`src/rtl/wr_ctrl_pgen_if.sv`:
```
// Write-side bus of the dual-clock FIFO controller.
// Groups the producer request, the synchronised read pointer and every
// status output of wr_ctrl_pgen so they travel as one port.
// The master modport is the producer/testbench side, the slave modport is
// the controller itself.
interface wr_ctrl_pgen_if #(
  parameter int ADDR_WIDTH = 4
);

  logic                  winc;
  logic [ADDR_WIDTH:0]   r_ptr;
  logic                  w_ovf_clr;
  logic                  wen;
  logic [ADDR_WIDTH-1:0] waddr;
  logic [ADDR_WIDTH:0]   w_ptr;
  logic                  wfull;
  logic                  walmost_full;
  logic [ADDR_WIDTH:0]   wfree;
  logic                  w_ovf;

  modport master (
    output winc,
    output r_ptr,
    output w_ovf_clr,
    input  wen,
    input  waddr,
    input  w_ptr,
    input  wfull,
    input  walmost_full,
    input  wfree,
    input  w_ovf
  );

  modport slave (
    input  winc,
    input  r_ptr,
    input  w_ovf_clr,
    output wen,
    output waddr,
    output w_ptr,
    output wfull,
    output walmost_full,
    output wfree,
    output w_ovf
  );

endinterface

```
`src/rtl/wr_ctrl_pgen.sv`:
```
// wr_ctrl_pgen: write-side controller of the dual-clock FIFO (w_clk domain).
// Keeps the binary write pointer, publishes a registered Gray copy for the
// read domain, and derives full / almost-full / free-slot status from the
// already-synchronised Gray read pointer, all with zero lag on the write
// that fills the last slot.
// Optional feature: define WR_CTRL_OVF_STICKY_EN to build the sticky
// overflow flag w_ovf (set on a write attempt while full, cleared by
// w_ovf_clr, set wins). Without it w_ovf is a constant 0.
// Reset w_rst is synchronous and active-low.
module wr_ctrl_pgen #(
  parameter int ADDR_WIDTH  = 4,
  parameter int AFULL_LEVEL = 2
) (
  input  logic w_clk,
  input  logic w_rst,
  wr_ctrl_pgen_if.slave bus
);

  localparam int PW = ADDR_WIDTH + 1;
  localparam logic [ADDR_WIDTH:0] DEPTH_V   = PW'(2 ** ADDR_WIDTH);
  localparam logic [ADDR_WIDTH:0] AFULL_THR = PW'(AFULL_LEVEL);

  // Registered state
  logic [ADDR_WIDTH:0] bn_q;
  logic [ADDR_WIDTH:0] w_ptr_q;
  logic                wfull_q;
  logic                afull_q;
  logic [ADDR_WIDTH:0] wfree_q;

  // Next-state values
  logic                accept;
  logic [ADDR_WIDTH:0] bn_next;
  logic [ADDR_WIDTH:0] gray_next;
  logic [ADDR_WIDTH:0] r_bin;
  logic [ADDR_WIDTH:0] used_next;
  logic [ADDR_WIDTH:0] free_next;
  logic [ADDR_WIDTH:0] full_pattern;
  logic                full_next;
  logic                afull_next;

  // Write acceptance, next pointer and its Gray image
  always_comb begin
    accept    = bus.winc & ~wfull_q;
    bn_next   = bn_q + {{ADDR_WIDTH{1'b0}}, accept};
    gray_next = bn_next ^ (bn_next >> 1);
  end

  // Gray-to-binary decode of the synchronised read pointer
  always_comb begin
    r_bin = '0;
    r_bin[ADDR_WIDTH] = bus.r_ptr[ADDR_WIDTH];
    for (int i = ADDR_WIDTH - 1; i >= 0; i--) begin
      r_bin[i] = r_bin[i+1] ^ bus.r_ptr[i];
    end
  end

  // Occupancy and status flags for the next edge; full is compared in Gray
  // space so a pointer exactly one lap ahead of the reader reads as full
  always_comb begin
    used_next    = bn_next - r_bin;
    free_next    = DEPTH_V - used_next;
    full_pattern = {~bus.r_ptr[ADDR_WIDTH:ADDR_WIDTH-1], bus.r_ptr[ADDR_WIDTH-2:0]};
    full_next    = (gray_next == full_pattern);
    afull_next   = (free_next <= AFULL_THR);
  end

  // Pointer and status registers; reset drops any write in the same cycle
  always_ff @(posedge w_clk) begin
    if (!w_rst) begin
      bn_q    <= '0;
      w_ptr_q <= '0;
      wfull_q <= 1'b0;
      afull_q <= 1'b0;
      wfree_q <= DEPTH_V;
    end else begin
      bn_q    <= bn_next;
      w_ptr_q <= gray_next;
      wfull_q <= full_next;
      afull_q <= afull_next;
      wfree_q <= free_next;
    end
  end

`ifdef WR_CTRL_OVF_STICKY_EN
  logic ovf_q;

  // Sticky overflow: a write attempt while full sets it, clear only wins
  // when no new overflow happens in the same cycle
  always_ff @(posedge w_clk) begin
    if (!w_rst) begin
      ovf_q <= 1'b0;
    end else if (bus.winc && wfull_q) begin
      ovf_q <= 1'b1;
    end else if (bus.w_ovf_clr) begin
      ovf_q <= 1'b0;
    end
  end

  assign bus.w_ovf = ovf_q;
`else
  logic unused_ovf_clr;

  assign unused_ovf_clr = bus.w_ovf_clr;
  assign bus.w_ovf      = 1'b0;
`endif

  assign bus.wen          = accept;
  assign bus.waddr        = bn_q[ADDR_WIDTH-1:0];
  assign bus.w_ptr        = w_ptr_q;
  assign bus.wfull        = wfull_q;
  assign bus.walmost_full = afull_q;
  assign bus.wfree        = wfree_q;

  // Full and zero free slots must always agree, and an empty-slot count of
  // zero must also show as almost full
  a_full_free : assert property (@(posedge w_clk) disable iff (!w_rst)
    wfull_q == (wfree_q == '0));

  a_free_afull : assert property (@(posedge w_clk) disable iff (!w_rst)
    (wfree_q == '0) |-> afull_q);

  // Outside of reset the published Gray pointer moves by at most one bit
  a_gray_step : assert property (@(posedge w_clk) disable iff (!w_rst)
    $past(w_rst) |-> ($countones(w_ptr_q ^ $past(w_ptr_q)) <= 1));

endmodule

```
`src/flat_wrapper.sv`:
```
// flat-port wrapper written by rule: the top's interface ports become plain ports
module wr_ctrl_pgen_flat 
#(
  parameter int ADDR_WIDTH  = 4,
  parameter int AFULL_LEVEL = 2
)
  (w_clk, w_rst, bus_winc, bus_r_ptr, bus_w_ovf_clr, bus_wen, bus_waddr, bus_w_ptr, bus_wfull, bus_walmost_full, bus_wfree, bus_w_ovf);
  wr_ctrl_pgen_if #(.ADDR_WIDTH(ADDR_WIDTH)) bus_i ();
  input  logic w_clk;
  input  logic w_rst;
  input wire logic [$bits(bus_i.winc)-1:0] bus_winc;
  input wire logic [$bits(bus_i.r_ptr)-1:0] bus_r_ptr;
  input wire logic [$bits(bus_i.w_ovf_clr)-1:0] bus_w_ovf_clr;
  output wire logic [$bits(bus_i.wen)-1:0] bus_wen;
  output wire logic [$bits(bus_i.waddr)-1:0] bus_waddr;
  output wire logic [$bits(bus_i.w_ptr)-1:0] bus_w_ptr;
  output wire logic [$bits(bus_i.wfull)-1:0] bus_wfull;
  output wire logic [$bits(bus_i.walmost_full)-1:0] bus_walmost_full;
  output wire logic [$bits(bus_i.wfree)-1:0] bus_wfree;
  output wire logic [$bits(bus_i.w_ovf)-1:0] bus_w_ovf;
  assign bus_i.winc = bus_winc;
  assign bus_i.r_ptr = bus_r_ptr;
  assign bus_i.w_ovf_clr = bus_w_ovf_clr;
  assign bus_wen = bus_i.wen;
  assign bus_waddr = bus_i.waddr;
  assign bus_w_ptr = bus_i.w_ptr;
  assign bus_wfull = bus_i.wfull;
  assign bus_walmost_full = bus_i.walmost_full;
  assign bus_wfree = bus_i.wfree;
  assign bus_w_ovf = bus_i.w_ovf;
  wr_ctrl_pgen #(.ADDR_WIDTH(ADDR_WIDTH), .AFULL_LEVEL(AFULL_LEVEL)) u_core (.w_clk(w_clk), .w_rst(w_rst), .bus(bus_i));
endmodule
```
`config.mk`:
```
export PLATFORM = ihp-sg13g2
export DESIGN_NAME = wr_ctrl_pgen_flat
export DESIGN_NICKNAME = d
export VERILOG_FILES = /design/src/rtl/wr_ctrl_pgen_if.sv /design/src/rtl/wr_ctrl_pgen.sv /design/src/flat_wrapper.sv
export SDC_FILE = /design/constraint.sdc
export NUM_CORES = 1
export LEC_CHECK = 0
export BUFFER_PORTS_ARGS = -buffer_cell sg13g2_buf_4
export CORE_MARGIN = 30
export CORE_UTILIZATION = 40
export DETAILED_ROUTE_END_ITERATION = 8
export PLACE_DENSITY_LB_ADDON = 0.25
export SYNTH_ARGS = -nofsm -noshare
export SYNTH_HDL_FRONTEND = slang
export SYNTH_SLANG_ARGS = --single-unit
```
`constraint.sdc`:
```
create_clock -name w_clk -period 1.9 [get_ports w_clk]
set_clock_uncertainty 0.05 [all_clocks]
set_input_delay 0 -clock w_clk [delete_from_list [all_inputs] [get_ports w_clk]]
set_output_delay 0 -clock w_clk [all_outputs]
set_load 0.05 [all_outputs]
```
Word level (Yosys, flattened, before mapping)
Cells that the tools add are included. Widths: inputs -> output; s select.

Register bits: 17. Output and inout bits: 18. Logic and storage cells: 18.

$add $sub $neg: 3. $lt $le $gt $ge: 1. Equality and inequality tests: 1. Bitwise logic cells: 8.

Operators by type and width (number): $add 5x1->5 (1); $eq 5x5->1 (1); $le 5x2->1 const B (1); $sub 5x5->5 (1); $sub 5x5->5 const A (1); $xor 5x4->5 (1); $xor 1x1->1 (4); $not 2->2 (1); $and 1x1->1 (1); $not 1->1 (1).

Depth between registers and ports, before layout
Gate-level depths: netlist of run 1.

Depth after elaboration: 7. Mapped depth: 9.

Least setup slack after synthesis of run 1
OpenSTA, ideal clock, no wires.

Path kind: register to register. Start point: reg u_core.bn_q[0]. End point: reg u_core.afull_q (netlist: u_core.bus.walmost_full). Arrival: 1.387 ns. Data required time: 1.712 ns. Slack: 0.325 ns. Stages on the path, launching flop included: 10. Path buffers: 2. Period minus slack after synthesis: 1.575 ns. Cell sequence: dfrbpq_1 buf_8 nand3b_1 buf_4 nor3_2 o21ai_1 mux2_2 xnor2_1 or2_1 a221oi_1.

Longest elaborated chain between the ends: 4.

RTL lines: start: declaration (RTL line wr_ctrl_pgen.sv:24) `logic [ADDR_WIDTH:0] bn_q;`; start signal: assignment (RTL line wr_ctrl_pgen.sv:76) `bn_q <= bn_next;`; $add 5x1->5 (RTL line wr_ctrl_pgen.sv:44) `bn_next = bn_q + {{ADDR_WIDTH{1'b0}}, accept};`; $sub 5x5->5 (RTL line wr_ctrl_pgen.sv:60) `used_next = bn_next - r_bin;`; $sub 5x5->5 (RTL line wr_ctrl_pgen.sv:61) `free_next = DEPTH_V - used_next;`; $le 5x2->1 (RTL line wr_ctrl_pgen.sv:64) `afull_next = (free_next <= AFULL_THR);`; end signal: assignment (RTL line wr_ctrl_pgen.sv:79) `afull_q <= afull_next;`; end: declaration (RTL line wr_ctrl_pgen.sv:27) `logic afull_q;`.

Every way passes these cells. A chain may end at the register's enable or synchronous reset.

Worst setup path in the final report of run 1
Start point: in bus_r_ptr[4]. End point: reg u_core.afull_q (netlist: u_core.bus.walmost_full).

Longest elaborated chain between the ends: 7.

RTL lines: start: declaration (RTL line flat_wrapper.sv:12) `input wire logic [$bits(bus_i.r_ptr)-1:0] bus_r_ptr;`; $xor 1x1->1 (4 in a row) (RTL line wr_ctrl_pgen.sv:53) `r_bin[i] = r_bin[i+1] ^ bus.r_ptr[i];`; $sub 5x5->5 (*) (RTL line wr_ctrl_pgen.sv:60); $sub 5x5->5 (*) (RTL line wr_ctrl_pgen.sv:61); $le 5x2->1 (*) (RTL line wr_ctrl_pgen.sv:64).

Every way passes the cells marked *; elsewhere a longest branch is shown, timed or not.

==> metrics, run 1 <==
run status finished, final reports clean; max cap viols 0; Critical Path Slowest Stage Cell xnor2_1; Int Pwr 694 uW; I/O Buffers 24; synth cell count leaders 20 x xnor2_1, 16 x dfrbpq_1, 15 x nor2_1, 14 x o21ai_1, 12 x nand2_1; fraction of layout cells with a size suffix above 1 15.7%; Worst-path clk slew 0.04 ns; switching pwr 241 uW; CP Launch Type input pin; fin crit period 1.74 ns; Core Rows 19; Routed WL per cell 21.4 um; Layout Nets 208; Logic pwr share 28.2%; top cell type's share of synthesized area 36.6%; number of iterations in the first detailed-routing pass 4; critical path's top delay family XOR/XNOR gates; clock sinks 16; largest cells by area after synthesis dfrbpq_1 37%, xnor2_1 14%, o21ai_1 5.9%; Sw Share 25.8%; top_reg_cell synth dfrbpq_1; TritonCTS clock tree done; initial antenna violation count 0; Worst-Skew Late Latency 0.18 ns; DR WL Metal3 1.91 mm; critical path arrival 1.73 ns; hold path start bus_r_ptr[3]; placer congestion estimate 0.504; crit path cell chain dlygate4sd3_1, buf_4, xnor2_1, xnor2_1, a21oi_1, o21ai_1, o21ai_1, or2_1, a221oi_1; cts repair resizes 0; peak supply drop 1050 uV; worst rel slew slack 86.6%; CP Capture Type flip-flop; post-synthesis cell type with the largest combined area dfrbpq_1; WHS 0.0318 ns; WS Path Type in2reg; CP required 1.89 ns; Metal2 wire length 2.23 mm; via count 1076; RSZ-0062 raised after global routing false; syn avg cell area 14.4 um^2; Pwr Density 347 mW/mm^2; fin. max-slew vios 0; final wirelength 4.21 mm; CTS H-tree lvls 2; mapped cell area 0.00214 mm^2; yosys synthesis warning count 1; Setup-failing EPs final 0; FMAX 575 MHz; final cell utilization of the core 51.5%; initial DRC count 42; DP HPWL 3.49 mm; DRC 0; fin crit share 91.5%; final hold violation count 0; uppermost layer routed Metal4; antenna-violating nets left 0; Die H 133 um; Netlist cell types 30; Clock Tree Buf Depth 2; root buf cell buf_4; Area growth syn-to-layout 25.7%; Die Span X 133 um; GRT Overall Usage 3.42%; Tightest Hold Check Type in2reg; wire length on Metal4 68 um; vias per cell 5.46; Leak 0.170 uW; Top Ports 27; diode count 0; Core Area 0.00524 mm^2; max-fanout violation count 0; vias in the first global route 1136; global route total overflow 0; register bit total from synthesis 16; first-pass GRT wire length 6.74 mm; WP buf/inv 2; total negative slack 0 ns; clock network power share 18.3%; Reg power frac 53.5%; CTS buffer count 5; Slew @ Worst Pin 0.336 ns; count leader, synth xnor2_1; crit path max fanout 7; CP startpoint bus_r_ptr[4]; DIE AREA 0.0177 mm^2; share of the yosys chip area belonging to registers 36.6%; largest net degree at the start of global routing 9; n_taps 0; crit-path max cell delay 0.37 ns; Initial Util 40.9%; Reg2Reg Launch Point u_core.bn_q[0]; Syn Inst Count 149
[registers in the layout, summed over array words and instances, names as in the netlist]
register                 cells
u_core.bn_q                  4
u_core.bus.walmost_full      1
u_core.bus.wfree             5
u_core.bus.w_ptr             5
u_core.bus.wfull             1
[power groups by stage]
stage	combinational (uW)	clock [uW]	sequential (uW)
after floorplan	139	0	552
after global placement	258	0	505
after detailed placement	261	0	505
after CTS	265	180	501
after global routing	287	194	502
final	263	172	500
[path summary, 6_finish.rpt]
| check | end | slack [ns] | cells after the start |
|---|---|---|---|
| setup / recovery | u_core.bus.walmost_full | 0.16 | 9 |
| setup reg to reg | u_core.bus.walmost_full | 0.24 | 8 |
| hold reg to reg | u_core.bus.w_ptr[4] | 0.37 | 2 |
| hold / removal | u_core.bus.wfull | 0.03 | 3 |
[what timing repair did]
item	CTS	global route
hold buffers	3	0
setup buffers	0	0
endpoints found under the hold margin	6	0
[cell usage in the layout, fill, tap and decap left out]
cell type       n
a221oi_1        4
a22oi_1         3
tiehi          16
nand3b_1        1
and2_1          6
and3_1          1
nand2_1        12
nand4_1         3
nand3_1         5
xor2_1          3
buf_4          29
tielo           1
dfrbpq_1       16
buf_1           9
a21oi_1         8
mux2_2          1
o21ai_1        14
nor4_1          1
nor2b_1         2
dlygate4sd3_1   3
nand2b_1        3
mux2_1          1
xnor2_1        20
nor3_1          3
inv_1           8
nor3_2          1
a21o_1          6
nor2_1         15
or2_1           2
[area by class of cell]
class	count	area (um^2)
Timing Repair Buffer	36	463
Tie cell	17	123
Multi-Input combinational cell	115	1210
Sequential cell	16	784
Fill cell	326	2540
Inverter	8	43.5
Clock buffer	5	72.6
[through the flow]
step | setup slack, ns | std cells | instance area [um^2] | total power [uW]
after detailed placement | 0.270 | 189 | 2570 | 766
after CTS | 0.217 | 197 | 2700 | 946
after floorplan | 0.325 | 164 | 2250 | 691
after global placement | 0.305 | 189 | 2570 | 763
after global routing | 0.102 | 197 | 2700 | 982
final | 0.161 | 197 | 2700 | 935
[cells by family after synthesis]
| kind of cell | Yosys count | synth area share, % |
|---|---|---|
| AOI/OAI and AO/OA | 35 | 17.1 |
| xor gates and xnor gates | 23 | 15.6 |
| buffers and inverters | 16 | 6.35 |
| DFF | 16 | 36.6 |
| muxes | 2 | 1.78 |
| other | 2 | 0.677 |
| and+or+nand+nor | 55 | 22.0 |
[per-layer routing]
layer	GRT usage [%]	vias to the layer above
Metal2	8.38	464
Metal5	0	-
Metal4	0	0
Metal1	-	594
Metal3	5.59	18
[tightest hold or removal path: stages]
cell and delay (ns):
buf_4 0.07, a221oi_1 0.11, nor4_1 0.05
Note: power is estimated with default switching activity, not from simulation.
==> inputs of run 2 (changes only) <==
--- a/config.mk
+++ b/config.mk
@@ -6,8 +6,9 @@
 export NUM_CORES = 1
 export LEC_CHECK = 0
 export BUFFER_PORTS_ARGS = -buffer_cell sg13g2_buf_4
+export CAP_MARGIN = 20
 export CORE_MARGIN = 30
-export CORE_UTILIZATION = 40
+export CORE_UTILIZATION = 35
 export DETAILED_ROUTE_END_ITERATION = 8
 export PLACE_DENSITY_LB_ADDON = 0.25
 export SYNTH_ARGS = -nofsm -noshare
==> run 2 against run 1 <==
Effect of this change:
- clock power rose by 3%
- hold slack improved by 0.0013 ns
- clock-buffer cell count is the same
- sequential share of layout area rose by 0.078 points
- combinational power decreased by 2%
- flip-flop and latch count stayed put
- largest power group unchanged
- power grew 0.38%
- via count is 0.28% lower
- critical endpoint unchanged
==> metrics, run 2 (synthesis results as in run 1) <==
run status finished, final reports clean; crit path max fanout 7 (unchanged); CP Capture Type flip-flop; CP required 1.89 ns (about the same); cts repair resizes 0 (unchanged); R2R depth 8 (unchanged); max cap viols 0 (unchanged); initial DRC count 29 (-31%); largest net degree at the start of global routing 9 (unchanged); WS Path Type reg2reg; GRT Overall Usage 3.01% (-0.42 points); Worst-Skew Late Latency 0.19 ns (about the same); Critical Path Slowest Stage Cell dfrbpq_1; clock sinks 16 (unchanged); n_taps 0 (unchanged); vias per cell 5.47 (+0.23%); Core Rows 20 (+1); Leak 0.211 uW (+24%); Die Span X 138 um (+3.8%); Initial Util 36.5% (-4.4 points); Clock Tree Buf Depth 2 (unchanged); cell mode on critical path a21o_1; Setup-failing EPs final 0 (unchanged); total negative slack 0 ns (unchanged); crit path cell chain nand3b_1, buf_1, nor3_1, nor2_1, xor2_1, a21o_1, a21o_1, a221oi_1; pre-CTS setup slack 0.296 ns (+0.0262 ns); initial antenna violation count 0 (unchanged); FF-to-FF End u_core.bus.walmost_full; FMAX 611 MHz (+6.3%); CP Launch Type flip-flop; placer congestion estimate 0.489 (-2.9%); Worst-path clk slew 0.04 ns (about the same); setup bufs post-CTS 0 (unchanged); number of iterations in the first detailed-routing pass 4 (unchanged); Area growth syn-to-layout 25.4%; max-fanout violation count 0 (unchanged); Reg2Reg Launch Point u_core.bn_q[0]; Pwr Density 349 mW/mm^2 (+0.65%); DRC 0 (unchanged); critical path arrival 1.63 ns (-0.10 ns); Stages on worst setup path 8 (-1); hold path start bus_r_ptr[1]; Tightest Hold Check Type in2reg; DP HPWL 3.52 mm (+0.68%); WHS 0.0331 ns (+0.00132 ns); worst rel slew slack 87.7% (+1.1 points); Routed WL per cell 21.5 um (+0.49%); fin. max-slew vios 0 (unchanged); first-pass GRT wire length 6.39 mm (-5.1%); root buf cell buf_4; WHS Path Cells 4 (+1); Slew @ Worst Pin 0.309 ns (-0.0266 ns); final hold violation count 0 (unchanged); Filler Cell Count 372 (+14%); peak supply drop 3640 uV (+250%); fraction of layout cells with a size suffix above 1 15.8% (+0.080 points); cts hold-fix bufs 3 (unchanged); CTS H-tree lvls 2 (unchanged); fin crit share 86.1% (-5.4 points); TritonCTS clock tree done; hold path endpoint u_core.bus.wfull; global route total overflow 0 (unchanged); diode count 0 (unchanged); I/O Buffers 24 (unchanged); fin crit period 1.64 ns (-0.103 ns); final setup margin 0.264 ns (+0.103 ns); WP buf/inv 1 (-1); worst reg2reg setup slack 0.26 ns (+0.02 ns); Layout Nets 207 (-0.48%); CTS buffer count 5 (unchanged); vias in the first global route 1043 (-8.2%); critical path's top delay family simple AND/OR/NAND/NOR gates; commonest non-fill, non-tap cells in the layout 29 x buf_4, 20 x xnor2_1, 16 x dfrbpq_1, 16 x tiehi, 15 x nor2_1; final wirelength 4.21 mm (about the same); Core Area 0.00588 mm^2 (+12%); Die H 138 um (+3.8%); RSZ-0062 raised after global routing false; DIE AREA 0.0191 mm^2 (+7.7%); antenna-violating nets left 0 (unchanged); Top Ports 27 (unchanged); crit-path max cell delay 0.24 ns (-0.13 ns); most common cell after layout, fill and taps aside buf_4; via count 1073 (-0.28%)
run 2: where the power goes:
group / switching [uW] / internal, uW / total, uW
sequential: 9.44 / 492 / 501
clock: 81.7 / 96.4 / 178
combinational: 154 / 105 / 259
total: 245 / 693 / 939
run 2: cell type report:
type,instances,area (um^2),area share (%)
sequential,16,784,29.1
clock buffer,5,72.6,2.70
multi-input combinational,115,1210,45.0
tie,17,123,4.59
inverter,8,43.5,1.62
timing repair buffer,35,455,16.9
run 2: stage by stage:
step,utilization (%),cells,cell area (um^2),total power (uW)
floorplan,-,164,2250,691
global placement,43.7,188,2570,761
detailed placement,43.7,188,2570,763
CTS,45.7,196,2690,948
finish,45.7,196,2690,939
global route,45.7,196,2690,979
run 2: worst max-delay path by stage:
| stage | slack, ns | endpoint | startpoint |
|---|---|---|---|
| floorplan | 0.33 | u_core.bus.walmost_full | u_core.bn_q[0] |
| global placement | 0.32 | u_core.bus.walmost_full | u_core.bn_q[0] |
| detailed placement | 0.30 | u_core.bus.walmost_full | u_core.bn_q[0] |
| CTS | 0.27 | u_core.bus.walmost_full | u_core.bn_q[0] |
| global route | 0.12 | u_core.bus.walmost_full | u_core.bn_q[0] |
| finish | 0.26 | u_core.bus.walmost_full | u_core.bn_q[0] |
run 2: worst min-delay path, delay by kind of cell:
kind | cells | cell delay (ns)
buffers and inverters | 1 | 0.08
AND/OR/NAND/NOR | 2 | 0.08
XOR/XNOR | 1 | 0.07
run 2: routing by layer:
| layer | track usage, % | routed length (um) | part of all wire, % | up-vias |
|---|---|---|---|---|
| Metal1 | - | - | - | 594 |
| Metal2 | 7.80 | 2370 | 56 | 465 |
| Metal3 | 4.58 | 1770 | 42 | 14 |
| Metal4 | 0 | 70 | 1.7 | 0 |
| Metal5 | 0 | 0 | 0 | - |
